--- config.mk ---
export PLATFORM = ihp-sg13g2
export DESIGN_NAME = prio_seg_scan
export DESIGN_NICKNAME = d
export VERILOG_FILES = /design/src/rtl/prio_seg_pkg.sv /design/src/rtl/seg_hex_dec.sv /design/src/rtl/prio_seg_scan.sv
export SDC_FILE = /design/constraint.sdc
export NUM_CORES = 1
export LEC_CHECK = 0
export BUFFER_PORTS_ARGS = -buffer_cell sg13g2_buf_2
export CORE_ASPECT_RATIO = 1.75
export CORE_UTILIZATION = 50
export DETAILED_ROUTE_END_ITERATION = 6
export GPL_TIMING_DRIVEN = 0
export PLACE_DENSITY_LB_ADDON = 0.12
export SKIP_CTS_REPAIR_TIMING = 1
export SLEW_MARGIN = 20
export SYNTH_ARGS = -nofsm -noshare
export SYNTH_HDL_FRONTEND = slang
export SYNTH_SLANG_ARGS = --single-unit
--- constraint.sdc ---
create_clock -name i_clk -period 1.5 [get_ports i_clk]
set_input_delay 0.15 -clock i_clk [delete_from_list [all_inputs] [get_ports i_clk]]
set_output_delay 0.15 -clock i_clk [all_outputs]
set_load 0.05 [all_outputs]
--- src/rtl/prio_seg_pkg.sv ---
// Shared constants for the priority-encoder / 7-segment scan block.
// Segment bytes are {a,b,c,d,e,f,g,dp}, bit 7 = a, active-low, dp always off.
package prio_seg_pkg;

   localparam int unsigned SEG_W = 8;

   localparam logic [SEG_W-1:0] SEG_BLANK = 8'hFF;
   localparam logic [SEG_W-1:0] SEG_DASH  = 8'hFD;

   // Hex glyphs 0..F; the first list entry lands at index 15 (F).
   localparam logic [15:0][SEG_W-1:0] SEG_HEX = {
      8'h71, 8'h61, 8'h85, 8'h63, 8'hC1, 8'h11, 8'h09, 8'h01,
      8'h1F, 8'h41, 8'h49, 8'h99, 8'h0D, 8'h25, 8'h9F, 8'h03
   };

   function automatic logic [SEG_W-1:0] hex_to_seg(input logic [3:0] nibble);
      return SEG_HEX[nibble];
   endfunction

endpackage

--- src/rtl/seg_hex_dec.sv ---
// Combinational nibble -> active-low 7-segment pattern. Dash beats blank.
module seg_hex_dec
   import prio_seg_pkg::*;
(
   input  logic [3:0]       nibble_i,
   input  logic             blank_i,
   input  logic             dash_i,
   output logic [SEG_W-1:0] seg_o
);

   // Select glyph: dash for invalid data, blank for suppressed digits, else hex.
   always_comb begin
      if (dash_i) begin
         seg_o = SEG_DASH;
      end else if (blank_i) begin
         seg_o = SEG_BLANK;
      end else begin
         seg_o = hex_to_seg(nibble_i);
      end
   end

endmodule

--- src/rtl/prio_seg_scan.sv ---
// Priority encoder with registered index, feeding a frame-coherent multiplexed
// hex display. Optional macro PSS_LEADING_BLANK_EN blanks digits above the most
// significant non-zero nibble of a valid snapshot (digit 0 never blanked).
module prio_seg_scan
   import prio_seg_pkg::*;
#(
   parameter int unsigned N_IN     = 16,
   parameter int unsigned IDX_W    = $clog2(N_IN),
   parameter int unsigned N_DIG    = 4,
   parameter int unsigned SCAN_DIV = 50000
) (
   input  logic             i_clk,
   input  logic             i_rst,
   input  logic             i_en,
   input  logic [N_IN-1:0]  i_code,
   output logic [IDX_W-1:0] o_code,
   output logic             o_valid,
   output logic [SEG_W-1:0] o_seg,
   output logic [N_DIG-1:0] o_an,
   output logic             o_frame
);

   localparam int unsigned DIG_W = (N_DIG > 1) ? $clog2(N_DIG) : 1;
   localparam int unsigned CNT_W = (SCAN_DIV > 1) ? $clog2(SCAN_DIV) : 1;
   // Wide enough to hold the code and one nibble per digit.
   localparam int unsigned EXT_W = (4 * N_DIG > IDX_W) ? 4 * N_DIG : IDX_W;

   logic [IDX_W-1:0] code_q, enc_code;
   logic             valid_q, enc_valid;
   logic [CNT_W-1:0] cnt_q, cnt_d;
   logic [DIG_W-1:0] dig_q, dig_d;
   logic             started_q;
   logic             frame_q, frame_d;
   logic             snap_valid_q, snap_valid_d;
   logic [IDX_W-1:0] snap_code_q, snap_code_d;
   logic [SEG_W-1:0] seg_q, seg_d;
   logic [N_DIG-1:0] an_q, an_d;
   logic [EXT_W-1:0] ext;
   logic [3:0]       nibble;
   logic             blank;

   // Encoder: highest set bit wins (later loop iterations overwrite lower ones).
   always_comb begin
      enc_code  = '0;
      enc_valid = 1'b0;
      if (i_en) begin
         for (int i = 0; i < N_IN; i++) begin
            if (i_code[i]) enc_code = IDX_W'(i);
         end
         enc_valid = |i_code;
      end
   end

   // Scan sequencing: first post-reset edge selects digit 0, then advance on terminal count.
   always_comb begin
      cnt_d   = cnt_q;
      dig_d   = dig_q;
      frame_d = 1'b0;
      if (!started_q) begin
         cnt_d   = '0;
         dig_d   = '0;
         frame_d = 1'b1;
      end else if (cnt_q == CNT_W'(SCAN_DIV - 1)) begin
         cnt_d = '0;
         if (dig_q == DIG_W'(N_DIG - 1)) begin
            dig_d   = '0;
            frame_d = 1'b1;
         end else begin
            dig_d = dig_q + 1'b1;
         end
      end else begin
         cnt_d = cnt_q + 1'b1;
      end
   end

   // Snapshot the registered encoder result at frame start; hold it for the whole frame.
   always_comb begin
      snap_valid_d = snap_valid_q;
      snap_code_d  = snap_code_q;
      if (frame_d) begin
         snap_valid_d = valid_q;
         snap_code_d  = code_q;
      end
   end

   // Digit content for the digit being selected on this edge, from the new snapshot.
   always_comb begin
      ext    = EXT_W'(snap_code_d);
      nibble = ext[{dig_d, 2'b00} +: 4];
`ifdef PSS_LEADING_BLANK_EN
      begin
         logic [DIG_W-1:0] msn;
         msn = '0;
         for (int d = 0; d < N_DIG; d++) begin
            if (ext[d*4 +: 4] != 4'h0) msn = DIG_W'(d);
         end
         blank = (dig_d > msn);
      end
`else
      blank = 1'b0;
`endif
      an_d = ~(N_DIG'(1) << dig_d);
   end

   seg_hex_dec u_seg_hex_dec (
      .nibble_i (nibble),
      .blank_i  (blank),
      .dash_i   (!snap_valid_d),
      .seg_o    (seg_d)
   );

   // State and registered outputs; synchronous reset dominates everything.
   always_ff @(posedge i_clk) begin
      if (i_rst) begin
         code_q       <= '0;
         valid_q      <= 1'b0;
         cnt_q        <= '0;
         dig_q        <= '0;
         started_q    <= 1'b0;
         frame_q      <= 1'b0;
         snap_valid_q <= 1'b0;
         snap_code_q  <= '0;
         seg_q        <= SEG_BLANK;
         an_q         <= '1;
      end else begin
         code_q       <= enc_code;
         valid_q      <= enc_valid;
         cnt_q        <= cnt_d;
         dig_q        <= dig_d;
         started_q    <= 1'b1;
         frame_q      <= frame_d;
         snap_valid_q <= snap_valid_d;
         snap_code_q  <= snap_code_d;
         seg_q        <= seg_d;
         an_q         <= an_d;
      end
   end

   assign o_code  = code_q;
   assign o_valid = valid_q;
   assign o_seg   = seg_q;
   assign o_an    = an_q;
   assign o_frame = frame_q;

endmodule

--- ihp-sg13g2_excerpts/config.mk ---
# Some lines of ihp-sg13g2/config.mk
# The design's config.mk overrides what is set with ?=.
export DONT_USE_CELLS += \
sg13g2_lgcp_1 \
sg13g2_sighold \
sg13g2_slgcp_1 \
sg13g2_dfrbp_2
export MIN_ROUTING_LAYER    ?= Metal2
export MAX_ROUTING_LAYER    ?= Metal5
--- ihp-sg13g2_excerpts/tech.lef ---
# Some lines of ihp-sg13g2/lef/sg13g2_tech.lef
LAYER Metal1
  TYPE ROUTING ;
  DIRECTION HORIZONTAL ;
  PITCH 0.42 ;
  WIDTH 0.16 ;
END Metal1
LAYER Metal2
  TYPE ROUTING ;
  DIRECTION VERTICAL ;
  PITCH 0.48 ;
  WIDTH 0.20 ;
END Metal2
LAYER Metal3
  TYPE ROUTING ;
  DIRECTION HORIZONTAL ;
  PITCH 0.42 ;
  WIDTH 0.20 ;
END Metal3
LAYER Metal4
  TYPE ROUTING ;
  DIRECTION VERTICAL ;
  PITCH 0.48 ;
  WIDTH 0.20 ;
END Metal4
LAYER Metal5
  TYPE ROUTING ;
  DIRECTION HORIZONTAL ;
  PITCH 0.42 ;
  WIDTH 0.20 ;
END Metal5
# Some lines of ihp-sg13g2/lef/sg13g2_stdcell.lef
SITE CoreSite
  CLASS CORE ;
  SIZE 0.48 BY 3.78 ;
END CoreSite
--- ihp-sg13g2_excerpts/setRC.tcl ---
# Some lines of ihp-sg13g2/setRC.tcl
# kohm/um and pF/um, for estimates until the routed wires are extracted.
set_layer_rc -layer Metal2 -resistance 2.53519E-03 -capacitance 1.69121E-04
set_layer_rc -layer Metal3 -resistance 1.54329E-03 -capacitance 1.82832E-04
set_layer_rc -layer Metal4 -resistance 6.31424E-04 -capacitance 1.66454E-04
set_layer_rc -layer Metal5 -resistance 6.84051E-04 -capacitance 8.57431E-05
set_wire_rc -signal -resistance 2.07259E-03 -capacitance 1.73072E-04
set_wire_rc -clock -resistance 2.48603E-03 -capacitance 1.44812E-04
--- ihp-sg13g2_excerpts/cells.lib ---
/* An excerpt, not the whole library; the values are those that the flow read. Cells: for some kinds
   of gate, the type with the most total area after synthesis (run 1). Some cells of the worst setup
   path after synthesis (run 1) are included. Some of that path's arcs have their delay table, with
   only the index points near the path's slews and loads. Further tables are examples, with their
   first few index points only. Other cells, attributes and tables are omitted. */
/* ihp-sg13g2/lib/sg13g2_stdcell_typ_1p20V_25C.lib */
library (sg13g2_stdcell_typ_1p20V_25C) {
  delay_model : table_lookup;
  capacitive_load_unit (1,pf);
  leakage_power_unit : "1pW";
  time_unit : "1ns";
  voltage_unit : "1V";
  input_threshold_pct_fall : 50;
  input_threshold_pct_rise : 50;
  nom_temperature : 25;
  nom_voltage : 1.2;
  output_threshold_pct_fall : 50;
  output_threshold_pct_rise : 50;
  slew_lower_threshold_pct_fall : 20;
  slew_lower_threshold_pct_rise : 20;
  slew_upper_threshold_pct_fall : 80;
  slew_upper_threshold_pct_rise : 80;
  operating_conditions (sg13g2_stdcell_typ_1p20V_25C) {
    process : 1;
    temperature : 25;
    voltage : 1.2;
  }
  power_lut_template (POWER_7x7ds1) {
    variable_1 : input_transition_time;
    variable_2 : total_output_net_capacitance;
  }
  lu_table_template (TIMING_DELAY_7x7ds1) {
    variable_1 : input_net_transition;
    variable_2 : total_output_net_capacitance;
  }
  power_lut_template (passive_POWER_7x1ds1) {
    variable_1 : input_transition_time;
  }
  cell (sg13g2_and3_1) {
    area : 12.7008;
    pin (X) {
      direction : "output";
      function : "(A*B*C)";
      timing () {
        related_pin : "C";
        timing_sense : positive_unate;
        timing_type : combinational;
        cell_rise (TIMING_DELAY_7x7ds1) {
          index_1 ("0.0186, 0.0966");
          index_2 ("0.001, 0.0234");
          values ( \
            "0.102966, 0.178324", \
            "0.132, 0.208011" \
          );
        }
      }
    }
    pin (A) {
      direction : "input";
      capacitance : 0.00253572;
      rise_capacitance : 0.0025286;
      fall_capacitance : 0.00254283;
    }
    pin (B) {
      direction : "input";
      capacitance : 0.00251441;
      rise_capacitance : 0.00255653;
      fall_capacitance : 0.00247229;
    }
    pin (C) {
      direction : "input";
      capacitance : 0.00252248;
      rise_capacitance : 0.00257661;
      fall_capacitance : 0.00246835;
    }
  }
  cell (sg13g2_buf_4) {
    area : 14.5152;
    pin (X) {
      direction : "output";
      function : "A";
      timing () {
        related_pin : "A";
        timing_sense : positive_unate;
        timing_type : combinational;
        cell_rise (TIMING_DELAY_7x7ds1) {
          index_1 ("0.0186, 0.0966");
          index_2 ("0.001, 0.0936");
          values ( \
            "0.0708627, 0.146472", \
            "0.112562, 0.189354" \
          );
        }
      }
    }
    pin (A) {
      direction : "input";
      capacitance : 0.00370215;
      rise_capacitance : 0.0038592;
      fall_capacitance : 0.00354511;
    }
  }
  cell (sg13g2_dfrbpq_1) {
    area : 48.9888;
    cell_leakage_power : 510.516;
    pin (Q) {
      direction : "output";
      function : "IQ";
      timing () {
        related_pin : "CLK";
        timing_sense : non_unate;
        timing_type : rising_edge;
        cell_rise (TIMING_DELAY_7x7ds1) {
          index_1 ("0.0186, 0.0966, 0.174");
          index_2 ("0.001, 0.0234");
          values ( \
            "0.156312, 0.221556", \
            "0.193883, 0.259702", \
            "0.219552, 0.28525" \
          );
        }
      }
    }
    pin (CLK) {
      direction : "input";
      capacitance : 0.00276968;
      rise_capacitance : 0.00296935;
      fall_capacitance : 0.00253673;
      internal_power () {
        rise_power (passive_POWER_7x1ds1) {
          index_1 ("0.0186, 0.0966");
          values ( \
            "0.0110468, 0.0106605" \
          );
        }
      }
    }
    pin (D) {
      direction : "input";
      capacitance : 0.00141962;
      rise_capacitance : 0.00140953;
      fall_capacitance : 0.00142972;
    }
    pin (RESET_B) {
      direction : "input";
      capacitance : 0.00508666;
      rise_capacitance : 0.00509659;
      fall_capacitance : 0.00507838;
    }
    ff (IQ,IQN) {
      clear : "RESET_B'";
      clocked_on : "CLK";
      next_state : "D";
    }
  }
  cell (sg13g2_mux2_1) {
    area : 18.144;
    cell_leakage_power : 246.339;
    pin (X) {
      direction : "output";
      function : "(!S*A0)+(S*A1)";
    }
    pin (A0) {
      direction : "input";
      capacitance : 0.00278055;
      rise_capacitance : 0.00282301;
      fall_capacitance : 0.00273808;
    }
    pin (A1) {
      direction : "input";
      capacitance : 0.00288461;
      rise_capacitance : 0.0029269;
      fall_capacitance : 0.00284232;
    }
    pin (S) {
      direction : "input";
      capacitance : 0.00505031;
      rise_capacitance : 0.00509659;
      fall_capacitance : 0.00500403;
    }
  }
  cell (sg13g2_nand4_1) {
    area : 10.8864;
    pin (Y) {
      direction : "output";
      function : "!(A*B*C*D)";
      timing () {
        related_pin : "B";
        timing_sense : negative_unate;
        timing_type : combinational;
        cell_fall (TIMING_DELAY_7x7ds1) {
          index_1 ("0.0186, 0.0966, 0.174");
          index_2 ("0.001, 0.0234");
          values ( \
            "0.0712232, 0.249198", \
            "0.0971045, 0.281225", \
            "0.115536, 0.311595" \
          );
        }
      }
    }
    pin (A) {
      direction : "input";
      capacitance : 0.00287103;
      rise_capacitance : 0.00290247;
      fall_capacitance : 0.00283958;
    }
    pin (B) {
      direction : "input";
      capacitance : 0.00301034;
      rise_capacitance : 0.00310698;
      fall_capacitance : 0.00291369;
    }
    pin (C) {
      direction : "input";
      capacitance : 0.00302907;
      rise_capacitance : 0.00313842;
      fall_capacitance : 0.00291972;
    }
    pin (D) {
      direction : "input";
      capacitance : 0.00299934;
      rise_capacitance : 0.00312127;
      fall_capacitance : 0.00287742;
    }
  }
  cell (sg13g2_nor2_1) {
    area : 7.2576;
    cell_leakage_power : 82.9235;
    pin (Y) {
      direction : "output";
      function : "!(A+B)";
      timing () {
        related_pin : "B";
        timing_sense : negative_unate;
        timing_type : combinational;
        cell_fall (TIMING_DELAY_7x7ds1) {
          index_1 ("0.0186, 0.0966");
          index_2 ("0.001, 0.0234, 0.039");
          values ( \
            "0.0219387, 0.0737406, 0.108211", \
            "0.0431965, 0.119781, 0.157191" \
          );
        }
      }
      internal_power () {
        related_pin : "B";
        rise_power (POWER_7x7ds1) {
          index_1 ("0.0186, 0.0966, 0.174");
          index_2 ("0.001, 0.0234");
          values ( \
            "0.00214703, 0.00254861", \
            "0.00206685, 0.00230515", \
            "0.00221496, 0.00228389" \
          );
        }
      }
    }
    pin (A) {
      direction : "input";
      capacitance : 0.00304068;
      rise_capacitance : 0.00301218;
      fall_capacitance : 0.00306918;
    }
    pin (B) {
      direction : "input";
      capacitance : 0.00291906;
      rise_capacitance : 0.00299277;
      fall_capacitance : 0.00284534;
    }
  }
  cell (sg13g2_o21ai_1) {
    area : 9.072;
    cell_leakage_power : 126.64;
    pin (Y) {
      direction : "output";
      function : "!((A1+A2)*B1)";
      timing () {
        related_pin : "A1";
        timing_sense : negative_unate;
        timing_type : combinational;
        cell_rise (TIMING_DELAY_7x7ds1) {
          index_1 ("0.0186, 0.0966, 0.174");
          index_2 ("0.001, 0.0234, 0.039");
          values ( \
            "0.0668415, 0.223627, 0.330984", \
            "0.0953483, 0.256032, 0.363672", \
            "0.113884, 0.283765, 0.391799" \
          );
        }
      }
    }
    pin (A1) {
      direction : "input";
      capacitance : 0.00337155;
      rise_capacitance : 0.00346418;
      fall_capacitance : 0.00327892;
    }
    pin (A2) {
      direction : "input";
      capacitance : 0.0033406;
      rise_capacitance : 0.00352754;
      fall_capacitance : 0.00315366;
    }
    pin (B1) {
      direction : "input";
      capacitance : 0.00320963;
      rise_capacitance : 0.00329962;
      fall_capacitance : 0.00311964;
    }
  }
  cell (sg13g2_or4_1) {
    area : 14.5152;
    pin (X) {
      direction : "output";
      function : "(A+B+C+D)";
      timing () {
        related_pin : "C";
        timing_sense : positive_unate;
        timing_type : combinational;
        cell_fall (TIMING_DELAY_7x7ds1) {
          index_1 ("0.0966, 0.174, 0.3294, 0.6408");
          index_2 ("0.001, 0.0234, 0.039");
          values ( \
            "0.191865, 0.279143, 0.320768", \
            "0.213231, 0.301363, 0.343039", \
            "0.247228, 0.338341, 0.380683", \
            "0.297217, 0.393971, 0.437515" \
          );
        }
      }
    }
    pin (A) {
      direction : "input";
      capacitance : 0.00258785;
      rise_capacitance : 0.00260102;
      fall_capacitance : 0.00257468;
    }
    pin (B) {
      direction : "input";
      capacitance : 0.00249715;
      rise_capacitance : 0.00253225;
      fall_capacitance : 0.00246206;
    }
    pin (C) {
      direction : "input";
      capacitance : 0.00246439;
      rise_capacitance : 0.00251537;
      fall_capacitance : 0.00241342;
    }
    pin (D) {
      direction : "input";
      capacitance : 0.00238229;
      rise_capacitance : 0.00248657;
      fall_capacitance : 0.00227801;
    }
  }
  cell (sg13g2_xor2_1) {
    area : 14.5152;
    cell_leakage_power : 184.817;
    pin (X) {
      direction : "output";
      function : "(A^B)";
    }
    pin (A) {
      direction : "input";
      capacitance : 0.00574527;
      rise_capacitance : 0.00581365;
      fall_capacitance : 0.00567688;
    }
    pin (B) {
      direction : "input";
      capacitance : 0.00513561;
      rise_capacitance : 0.00521677;
      fall_capacitance : 0.00505445;
    }
  }
}
# Word level (Yosys, flattened, before mapping)
# Memories as Yosys holds them, arrays and structs flattened.
# Index checks and enable logic that the tools add are counted.
[totals]
romBits = 128
ff_bits = 42
memories = 1
out_inout_bits = 18
wordCells = 53
[classes]
addsub = 2
reduce_logical = 4
shift = 2
n_eq_ne = 2
n_bitwise = 4
order_cmp = 1
mux = 26
[memory_table]
columns = ["name", "depth", "word_bits", "rd", "rd_clocked_by_memory_dff", "wr", "line", "source"]
rows = [
  ["(name not given)", 16, 8, 1, 0, 0, "prio_seg_pkg.sv:17", "return SEG_HEX[nibble];"],
]
[ops]
columns = ["operator", "n"]
rows = [
  ["$mux 4", 15],
  ["$add 16x1->16 const B", 1],
  ["$eq 16x16->1 const B", 1],
  ["$reduce_or 16->1", 1],
  ["$shiftx 16x5->4", 1],
  ["$mux 2", 4],
  ["$mux 8", 1],
  ["$mux 1", 6],
  ["$lt 4x5->1 const B", 1],
  ["$not 4->4", 1],
  ["$reduce_or 2->1", 2],
  ["$shl 1x2->4 const A", 1],
  ["$not 1->1", 3],
  ["$reduce_or 3->1", 1],
  ["$add 2x1->2 const B", 1],
  ["$eq 2x2->1 const B", 1],
]

# Depth between registers and ports, before layout
# Gate-level depths: netlist (run 1).
[logic_depth]
depth_word = 15
ltp_mapped = 7

# Modules after synthesis
# A second synthesis (run 1) with hierarchy kept.
[unflattened]
hier_cells = 250
hier_area_um2 = 4062.4
[by_module_without_submodules]
columns = ["mod", "cells_per_inst", "area_per_inst_um2", "instances", "seq_area_each_um2"]
rows = [
  ["prio_seg_scan", 206, 3599.8, 1, 2057.5],
  ["seg_hex_dec", 44, 462.7, 1, 0.0],
]

# Worst setup path before layout (run 1)
# OpenSTA, ideal clock, no wires.
[synth_path]
path_kind = "reg-to-reg"
startpoint = "register cnt_q[0]"
endpoint = "register seg_q[1] (netlist: o_seg[1])"
t_arrival_ps = 1120
setup_ps = 127
t_required_ps = 1373
path_slack_ps = 253
path_stages_with_launch = 8
synth_period_minus_slack_ps = 1247
path_buffers = 1
cell_sequence = "dfrbpq_1 > nand4_1 > or4_1 > o21ai_1 > and3_1 > buf_4 > nor2_1 > a22oi_1"
[synth_between]
elab_chain_cells = 8
elab_cells_between_ends = 11
[synth_lines]
columns = ["item", "line", "source"]
rows = [
  ["start, declared", "prio_seg_scan.sv:30", "logic [CNT_W-1:0] cnt_q, cnt_d;"],
  ["start signal, assigned", "prio_seg_scan.sv:128", "cnt_q <= cnt_d;"],
  ["$eq 16x16->1 *", "prio_seg_scan.sv:63", "end else if (cnt_q == CNT_W'(SCAN_DIV - 1)) begin"],
  ["$mux 1", "prio_seg_scan.sv:63", ""],
  ["$mux 1", "prio_seg_scan.sv:59", "if (!started_q) begin"],
  ["$mux 4", "prio_seg_scan.sv:80", "if (frame_d) begin"],
  ["$shiftx 16x5->4", "prio_seg_scan.sv:89", "nibble = ext[{dig_d, 2'b00} +: 4];"],
  ["$mem_v2 16x8", "--", ""],
  ["$mux 8 (implied by the code)", "prio_seg_pkg.sv:17", ""],
  ["$mux 2 *", "seg_hex_dec.sv:13", "if (dash_i) begin"],
  ["end signal, assigned", "prio_seg_scan.sv:134", "seg_q <= seg_d;"],
  ["end, declared", "prio_seg_scan.sv:36", "logic [SEG_W-1:0] seg_q, seg_d;"],
]
# Every way passes the cells marked *; elsewhere a longest branch is shown, timed or not. The select of a mux whose other input is x is not followed.
# A chain may end at the register's enable or synchronous reset.

# Worst setup path in the final report (run 1)
[layout_path]
startpoint = "register cnt_q[0]"
endpoint = "register seg_q[6] (netlist: o_seg[6])"
[layout_between]
elab_chain_cells = 7
elab_cells_between_ends = 12
[layout_lines]
columns = ["item", "line"]
rows = [
  ["$eq 16x16->1 *", "prio_seg_scan.sv:63"],
  ["$mux 1", "prio_seg_scan.sv:63"],
  ["$mux 1", "prio_seg_scan.sv:59"],
  ["$mux 4", "prio_seg_scan.sv:80"],
  ["$shiftx 16x5->4", "prio_seg_scan.sv:89"],
  ["$mem_v2 16x8", "--"],
  ["$mux 8 (implied by the code)", "prio_seg_pkg.sv:17"],
]
# Marks and branches as above.

# Use of the excerpt's cells after synthesis (run 1)
[synth_cells_by_type]
columns = ["cell_type", "n", "total_area_um2"]
rows = [
  ["dfrbpq_1", 41, 2008.5],
  ["nor2_1", 46, 333.8],
  ["o21ai_1", 25, 226.8],
  ["xor2_1", 11, 159.7],
  ["mux2_1", 8, 145.2],
  ["nand4_1", 6, 65.3],
  ["buf_4", 3, 43.5],
  ["or4_1", 2, 29.0],
  ["and3_1", 1, 12.7],
  ["types not in the excerpt (24)", 128, 1197.3],
  ["all cells", 271, 4221.9],
]

# Slew, load and delay along the worst setup path after synthesis (run 1)
# OpenSTA, ideal clock, no wires.
[synth_path_start]
path_kind = "reg-to-reg"
launch_clock_arrival_ns = 0.0000
[synth_arcs]
columns = ["cell_type", "pins", "edges", "in_slew_ns", "fanout", "load_cap_pF", "cell_delay_ns", "out_arrival_ns"]
rows = [
  ["dfrbpq_1", "CLK to Q", "rise to rise", 0.0000, 5, 0.0174, 0.1951, 0.1951],
  ["nand4_1", "B to Y", "rise to fall", 0.0802, 5, 0.0188, 0.2372, 0.4323],
  ["or4_1", "C to X", "fall to fall", 0.2381, 2, 0.0091, 0.2597, 0.6920],
  ["o21ai_1", "A1 to Y", "fall to rise", 0.0644, 1, 0.0026, 0.0948, 0.7867],
  ["and3_1", "C to X", "rise to rise", 0.0801, 1, 0.0039, 0.1355, 0.9223],
  ["buf_4", "A to X", "rise to rise", 0.0368, 7, 0.0238, 0.0993, 1.0215],
  ["nor2_1", "B to Y", "rise to fall", 0.0414, 2, 0.0058, 0.0407, 1.0622],
  ["a22oi_1", "B2 to Y", "fall to rise", 0.0374, 1, 0.0014, 0.0580, 1.1203],
]
[synth_path_end]
t_arrival_ns = 1.1203
t_required_ns = 1.3729
path_slack_ns = 0.2526

==> results of run 1 <==
[routing by layer]
| layer | up-vias | part of all wire (%) | GRT usage [%] |
|---|---|---|---|
| Metal5 | - | 0.52 | 0 |
| Metal4 | 3 | 6.5 | 0.0895 |
| Metal3 | 61 | 32 | 7.25 |
| Metal2 | 773 | 61 | 19.5 |
| Metal1 | 1103 | - | - |
[cell usage after synthesis (all sizes together), types with 9 or more instances]
| library cell | n |
|---|---|
| xor2 | 11 |
| nor2 | 47 |
| dfrbpq | 41 |
| inv | 15 |
| mux2 | 10 |
| buf | 15 |
| nand2b | 9 |
| nand2 | 20 |
| xnor2 | 9 |
| o21ai | 25 |
| a21oi | 16 |
[per-stage QoR]
step	instances	TNS [ns]
finish	376	0
global route	376	-0.00925
CTS	373	-1.87
detailed placement	357	-1.64
global placement	346	0
floorplan	312	0
[cells by family after synthesis]
kind of cell,after synthesis,share of synthesized area [%]
compound gates,49,11.2
xor+xnor,20,6.88
other cells,1,0.172
simple gates,120,24.3
buf+inv,30,5.50
flops,41,47.6
mux,10,4.38
[sequential cells by signal, indices dropped and copies added (netlist names)]
signal,count
snap_code_q,4
started_q,1
dig_q,2
o_valid,1
o_frame,1
o_an,4
snap_valid_q,1
o_code,4
cnt_q,16
o_seg,7
[power by group through the flow]
stage	sequential (mW)	combinational (mW)	clock (mW)
after CTS	1.48	0.205	0.506
after detailed placement	1.50	0.205	0
after floorplan	1.53	0.113	0
final	1.48	0.207	0.484
after global routing	1.48	0.229	0.556
after global placement	1.50	0.196	0
[worst paths after layout]
kind / startpoint / to / slack (ns) / cells after the start
worst max-delay path: cnt_q[0] / o_seg[6] / 0.08 / 8
worst min-delay path: i_rst / snap_code_q[0] / 0.06 / 2
worst max register to register: cnt_q[0] / o_seg[6] / 0.08 / 8
worst min register to register: cnt_q[0] / cnt_q[0] / 0.31 / 1
[area by class of cell]
cell class / instances / area [um2]
fillers: 464 / 3000
flip-flops and latches: 41 / 2010
multi-input cells: 199 / 1970
repair buffers: 48 / 415
tie cells: 42 / 305
plain buffers: 15 / 151
clock buffers: 9 / 131
inverters: 15 / 81.6
clock inverters: 7 / 38.1
==> impl_metrics.yaml, run 1 <==
timing:
  rsz0062_at_grt: "yes"
  final_critical_path_required_period_ns: 1.42
  report.final.slew_viol_count: 0
  worstMarginPinSlew_ns: 0.206
  setup_viol_count_final: 0
  worst_slack_ns: 0.0757
  finClkSkew_ns: 0.00581
  fmaxAchievable_ghz: 0.702
  fanout_violations: 0
  whs_ns: 0.0638
  final.period_utilization_pct: 95.0
  max_slew_margin_pct: 91.8
  hold_viol_final: 0
critical_path:
  critPathCaptureType: "register"
  timing.critical_path.mode_cell: "sg13g2_buf_2"
  cp.arrival_ns: 1.52
  max_stage_delay_ns: 0.25
  timing.setup.critical_path_class: "reg -> reg"
  critical_path.cell_chain: "nand4_1, buf_2, or4_1, nand2_1, buf_4, buf_2, mux2_1, o21ai_1"
  cpMaxStageDelayCell: "sg13g2_or4_1"
  worstPathBufferInverterCount: 3
  worstPathRequired_ns: 1.60
  critical_path.top_delay_family: "simple AND/OR/NAND/NOR gates"
  worst_setup_path_start_kind: "register"
  crit_fanout: 8
power:
  intPower_mw: 1.79
  share_seq_of_total_power_pct: 68.2
  power.net_switching_mw: 0.386
  swShare_pct: 17.8
  comb_power_share_pct: 9.5
  vdd_ir_drop_max_uv: 5700
  cellPowerDensity_nw_per_um2: 426
  leakagePower_nw: 202
  clkPwrFrac_pct: 22.3
  totalPowerFinal_mw: 2.17
global_routing:
  grt_overflow: 0
  grt_pass1_vias: 1808
  grt_start_max_net_pins: 9
  antenna_found_initial: 0
  grt_first_pass_wirelength_um: 11000
  grt_util_all_layers_pct: 6.31
logic_synthesis:
  post_syn_instances: 271
  yosys_warnings: 1
  syn-mean-instance-area_um2: 15.6
  yosys_most_used_dff: "sg13g2_dfrbpq_1"
  synth.ff_latch_count: 41
  synth_largest_area_cell: "sg13g2_dfrbpq_1"
  synth_top_cell_area_share_pct: 47.6
  synth_seq_area_share_pct: 47.6
  netlist_top_cells_area: "sg13g2_dfrbpq_1 (48%), sg13g2_nor2_1 (7.9%), sg13g2_o21ai_1 (5.4%)"
  synth_cell_type_count: 33
  synth.cell_area_um2: 4220
clock_tree:
  cts_buffers: 9
  clk_pin_slew_ns: 0.04
  cts_sinks: 41
  cts_tree: "done"
  worstSkewPairLatency_ns: 0.23
  cts.htree.levels: 3
  cts.root.buffer_cell: "sg13g2_buf_4"
  clock_tree.buffer_depth: 2
detailed_routing:
  wl_metal2_um: 4190
  detailed_routing_iterations_pass_1: 4
  drt_first_iter_violations: 122
  wire_per_inst_um: 18.4
  route.vias.total: 1940
  wl_metal3_um: 2230
  route.final.wire_length_um: 6910
  routed_via_density: 5.16
  detailroute.wirelength.metal4_um: 451
  drt.antenna.violating_nets: 0
  remaining_drc_errors: 0
place:
  gpl.final_weighted_congestion: 0.505
  pre_cts_ws_ns: -0.131
  placement.io_buffers: 34
  place.detailed.hpwl_um: 5490
  postPlaceCellArea_um2: 4910
flow_run:
  max_cap_violations: 0
floorplanning:
  dieWidth_um: 104
  nWellTaps: 0
  dieHeight_um: 157
  core_area_um2: 8100
  top_level_ports: 37
  floorplan.initialDensity_pct: 52.1
  total_die_area_um2: 16400
  floorplan.rows: 31
final_layout:
  num-nets-final: 390
  ratio_of_cells_with_drive_above_1_in_the_final_layout_pct: 15.2
  mostFrequentLayoutCell: "sg13g2_nor2_1"
  layout.cell_area.non_filler_um2: 5100
  most-common-layout-cells: "sg13g2_nor2_1 (46), sg13g2_tiehi (42), sg13g2_dfrbpq_1 (41), sg13g2_buf_2 (39), sg13g2_o21ai_1 (25)"
  layout.core_utilization_pct: 63.0
  insertedDiodeCount: 0
  layout-area-overhead-vs-synth_pct: 20.9
status:
  status: "completed"
hold_path:
  hold_path.class: "in -> reg"
Note: power is estimated with default switching activity, not from simulation.
==> run 2, diff against run 1 <==
--- a/config.mk
+++ b/config.mk
@@ -8,3 +8,3 @@
 export BUFFER_PORTS_ARGS = -buffer_cell sg13g2_buf_2
-export CORE_ASPECT_RATIO = 1.75
+export CORE_ASPECT_RATIO = 1.25
 export CORE_UTILIZATION = 50
@@ -13,2 +13,3 @@
 export PLACE_DENSITY_LB_ADDON = 0.12
+export REMOVE_ABC_BUFFERS = 1
 export SKIP_CTS_REPAIR_TIMING = 1
--- a/constraint.sdc
+++ b/constraint.sdc
@@ -3,2 +3,2 @@
 set_output_delay 0.15 -clock i_clk [all_outputs]
-set_load 0.05 [all_outputs]
+set_load 0.1 [all_outputs]
==> impl_metrics.yaml, run 2 (same netlist as run 1, synthesis figures left out) <==
floorplanning:
  floorplan.rows: 26
  top_level_ports: 37
  nWellTaps: 0
  dieHeight_um: 138
  total_die_area_um2: 16100
  floorplan.initialDensity_pct: 52.6
  core_area_um2: 8020
  dieWidth_um: 117
detailed_routing:
  route.vias.total: 1938
  wire_per_inst_um: 17.8
  detailed_routing_iterations_pass_1: 4
  wl_metal2_um: 3600
  remaining_drc_errors: 0
  drt.antenna.violating_nets: 0
  drt_first_iter_violations: 103
  route.final.wire_length_um: 6520
  routed_via_density: 5.28
  detailroute.wirelength.metal4_um: 97
  wl_metal3_um: 2830
final_layout:
  insertedDiodeCount: 0
  most-common-layout-cells: "sg13g2_nor2_1 (46), sg13g2_tiehi (42), sg13g2_dfrbpq_1 (41), sg13g2_buf_2 (38), sg13g2_o21ai_1 (25)"
  ratio_of_cells_with_drive_above_1_in_the_final_layout_pct: 14.4
  mostFrequentLayoutCell: "sg13g2_nor2_1"
  num-nets-final: 381
  layout.cell_area.non_filler_um2: 5010
  largest_reg_by_ff_count: "cnt_q"
  layout.core_utilization_pct: 62.4
  fillCellCount: 440
  final-seq-area_um2: 2010
  layout-area-overhead-vs-synth_pct: 18.6
  multi_input_area_um2: 1970
  largest_register_ff_count: 16
status:
  status: "completed"
timing:
  report.final.slew_viol_count: 0
  worst_slack_ns: 0.101
  fmaxAchievable_ghz: 0.715
  max_slew_margin_pct: 91.3
  worstMarginPinSlew_ns: 0.218
  final.period_utilization_pct: 93.3
  final_critical_path_required_period_ns: 1.40
  finClkSkew_ns: 0.00157
  hold_viol_final: 0
  fin_tns_setup_ns: 0
  fanout_violations: 0
  setup_viol_count_final: 0
critical_path:
  worstPathRequired_ns: 1.59
  max_stage_delay_ns: 0.25
  cpMaxStageDelayCell: "sg13g2_or4_1"
  crit_fanout: 8
  critical_path.top_delay_family: "simple AND/OR/NAND/NOR gates"
  regToRegSetupSlack_ns: 0.10
  worst_setup_path_start_kind: "register"
  cp.arrival_ns: 1.49
  timing.setup.critical_path_class: "reg -> reg"
  critical_path.cell_chain: "nand4_1, buf_2, or4_1, nand2_1, buf_4, mux2_1, o21ai_1"
  worstPathBufferInverterCount: 2
  critPathCaptureType: "register"
hold_path:
  hold_path.class: "in -> reg"
power:
  vdd_ir_drop_max_uv: 11200
  cellPowerDensity_nw_per_um2: 439
  totalPowerFinal_mw: 2.20
  leakagePower_nw: 205
clock_tree:
  cts.htree.levels: 3
  clock_tree.buffer_depth: 2
  cts_buffers: 9
  clk_pin_slew_ns: 0.04
  cts_sinks: 41
  worstSkewPairLatency_ns: 0.22
  cts_tree: "done"
  cts.root.buffer_cell: "sg13g2_buf_4"
global_routing:
  grt_start_max_net_pins: 9
  grt_util_all_layers_pct: 6.00
  grt_pass1_vias: 1910
  grt_overflow: 0
  antenna_found_initial: 0
  grt_first_pass_wirelength_um: 11100
place:
  place.detailed.hpwl_um: 5150
  placement.io_buffers: 35
  postPlaceCellArea_um2: 4800
  gpl.final_weighted_congestion: 0.512
  pre_cts_ws_ns: -0.186
flow_run:
  max_cap_violations: 0
-- run 2: cell count changes in the layout (fill, tap and decap cells not counted) --
cell	before	now
sg13g2_buf_8	1	0
sg13g2_buf_1	20	15
sg13g2_buf_4	12	10
sg13g2_buf_2	39	38
-- run 2: layer usage --
layer,track usage [%],part of all wire (%)
Metal5,0,0
Metal4,0,1.5
Metal3,9.31,43
Metal2,15.4,55
-- run 2: path summary, 6_finish.rpt --
kind	from	endpoint	cells after the start
min reg2reg	cnt_q[0]	cnt_q[0]	1
min	i_rst	snap_code_q[3]	2
max	cnt_q[0]	o_seg[3]	7
max reg2reg	cnt_q[0]	o_seg[3]	7
-- run 2: area by class of cell --
type | instances | share of cell area [%]
Sequential cell | 41 | 40.1
Inverter | 15 | 1.63
Timing Repair Buffer | 54 | 9.35
Multi-Input combinational cell | 199 | 39.4
Clock buffer | 9 | 2.61
Tie cell | 42 | 6.09
Clock inverter | 7 | 0.761
-- run 2: stage by stage --
step,hold slack (ns),instances
final,0.0629,367
after CTS,0.0481,364
after global placement,0.306,332
after global routing,0.0447,367
after detailed placement,0.293,348
after floorplan,0.203,297
-- run 2: power by group --
group          total [mW]  internal [mW]  switching [mW]
Sequential           1.48           1.47         0.00879
Combinational       0.235         0.0744           0.161
Clock               0.482          0.234           0.248
Total                2.20           1.78           0.418
-- run 2: worst register-to-register path: cells and delay by family (launching register included) --
kind                   cells  stage delay [ns]
buffers and inverters      2             0.27
AND/OR/NAND/NOR            3             0.50
multiplexers               1             0.17
AO/OA/AOI/OAI              1             0.09
flip-flops                 1             0.23
==> run 3, diff against run 2 <==
Settings changed: PLACE_DENSITY from default to 0.72, PLACE_DENSITY_LB_ADDON 0.12 to default.
==> impl_metrics.yaml, run 3 (same netlist as run 1, synthesis figures left out) <==
status:
  status: "completed"
global_routing:
  grt_pass1_vias: 1784
  grt_start_max_net_pins: 9
  antenna_found_initial: 0
  grt_first_pass_wirelength_um: 10200
  grt_util_all_layers_pct: 5.60
  grt_overflow: 0
detailed_routing:
  route.final.wire_length_um: 6430
  routed_via_density: 5.21
  route.vias.total: 1913
  drt_first_iter_violations: 85
  drt.antenna.violating_nets: 0
  detailed_routing_iterations_pass_1: 4
  remaining_drc_errors: 0
  wire_per_inst_um: 17.5
final_layout:
  final-seq-area_um2: 2010
  fillCellCount: 445
  multi_input_area_um2: 1970
  mostFrequentLayoutCell: "sg13g2_nor2_1"
  layout-area-overhead-vs-synth_pct: 18.7
  insertedDiodeCount: 0
  most-common-layout-cells: "sg13g2_nor2_1 (46), sg13g2_tiehi (42), sg13g2_dfrbpq_1 (41), sg13g2_buf_2 (37), sg13g2_o21ai_1 (25)"
  largest_register_ff_count: 16
  layout.core_utilization_pct: 62.5
  largest_reg_by_ff_count: "cnt_q"
  ratio_of_cells_with_drive_above_1_in_the_final_layout_pct: 14.4
  num-nets-final: 381
  instances_no_fill: 367
place:
  dp_cells: 348
  placement.io_buffers: 35
  place.detailed.hpwl_um: 5040
  pre_cts_ws_ns: -0.149
  gpl.final_weighted_congestion: 0.514
critical_path:
  critical_path.top_delay_family: "simple AND/OR/NAND/NOR gates"
  cp.arrival_ns: 1.51
  worstPathRequired_ns: 1.60
  worstPathBufferInverterCount: 2
  timing.setup.critical_path_class: "reg -> reg"
  crit_fanout: 8
  timing.critical_path.mode_cell: "sg13g2_buf_4"
  cpMaxStageDelayCell: "sg13g2_or4_1"
  critPathCaptureType: "register"
  critical_path.cell_chain: "nand4_1, buf_4, or4_1, nand2_1, buf_4, mux2_1, o21ai_1"
  worst_setup_path_start_kind: "register"
  max_stage_delay_ns: 0.26
power:
  totalPowerFinal_mw: 2.21
  power.net_switching_mw: 0.426
  swShare_pct: 19.3
  cellPowerDensity_nw_per_um2: 440
  clkPwrFrac_pct: 22.3
  leakagePower_nw: 205
  share_seq_of_total_power_pct: 67.1
  intPower_mw: 1.78
  vdd_ir_drop_max_uv: 10700
  comb_power_share_pct: 10.6
clock_tree:
  clock_tree.buffer_depth: 2
  cts_buffers: 9
  clk_pin_slew_ns: 0.05
  cts.htree.levels: 3
  cts_sinks: 41
  worstSkewPairLatency_ns: 0.24
  cts.root.buffer_cell: "sg13g2_buf_4"
  cts_tree: "done"
timing:
  fmaxAchievable_ghz: 0.712
  finClkSkew_ns: 0.00931
  setup_viol_count_final: 0
  max_slew_margin_pct: 91.4
  fanout_violations: 0
  worst_slack_ns: 0.0953
  hold_viol_final: 0
  final.period_utilization_pct: 93.6
  final_critical_path_required_period_ns: 1.40
  worstMarginPinSlew_ns: 0.216
  report.final.slew_viol_count: 0
floorplanning:
  nWellTaps: 0
  floorplan.initialDensity_pct: 52.6
  dieHeight_um: 138
  top_level_ports: 37
  floorplan.rows: 26
  core_area_um2: 8020
  total_die_area_um2: 16100
  dieWidth_um: 117
hold_path:
  hold_path.class: "in -> reg"
flow_run:
  max_cap_violations: 0
-- run 3: cell types whose count changed in the layout (fill, tap and decap cells not counted) --
cell and change:
sg13g2_buf_4 +1, sg13g2_buf_2 -1
-- run 3: stage by stage --
stage	setup TNS, ns	hold slack, ns	area (um2)
2_1_floorplan	0	0.203	4370
3_3_place_gp	-0.210	0.306	4690
3_5_place_dp	-1.63	0.285	4800
4_1_cts	-1.88	0.0323	4970
5_1_grt	-0.00878	0.0289	5010
6_report	0	0.0385	5010
-- run 3: path summary, 6_finish.rpt --
check,start,endpoint,slack (ns),cells after the start
worst max-delay path,cnt_q[1],o_seg[3],0.1,7
worst min-delay path,i_rst,snap_code_q[3],0.04,2
worst max register to register,cnt_q[1],o_seg[3],0.1,7
worst min register to register,cnt_q[0],cnt_q[0],0.32,1
-- run 3: per-layer routing --
metal / GRT usage (%) / routed length (um) / vias up
Metal5: 0 / 0 / -
Metal4: 0 / 222 / 0
Metal3: 8.06 / 2640 / 49
Metal2: 15.2 / 3570 / 782
Metal1: - / - / 1082
-- run 3: cell type report --
class | instances | share of cell area (%)
inverters | 15 | 1.63
flip-flops and latches | 41 | 40.1
tie cells | 42 | 6.08
clock inverters | 7 | 0.760
multi-input cells | 199 | 39.4
clock buffers | 9 | 2.61
repair buffers | 54 | 9.45
-- run 3: power by group through the flow --
stage | clock network (mW) | logic [mW] | registers, mW
after floorplan | 0 | 0.0940 | 1.57
final | 0.493 | 0.233 | 1.48
after global routing | 0.550 | 0.254 | 1.48
after detailed placement | 0 | 0.230 | 1.50
after global placement | 0 | 0.206 | 1.51
after CTS | 0.508 | 0.230 | 1.48
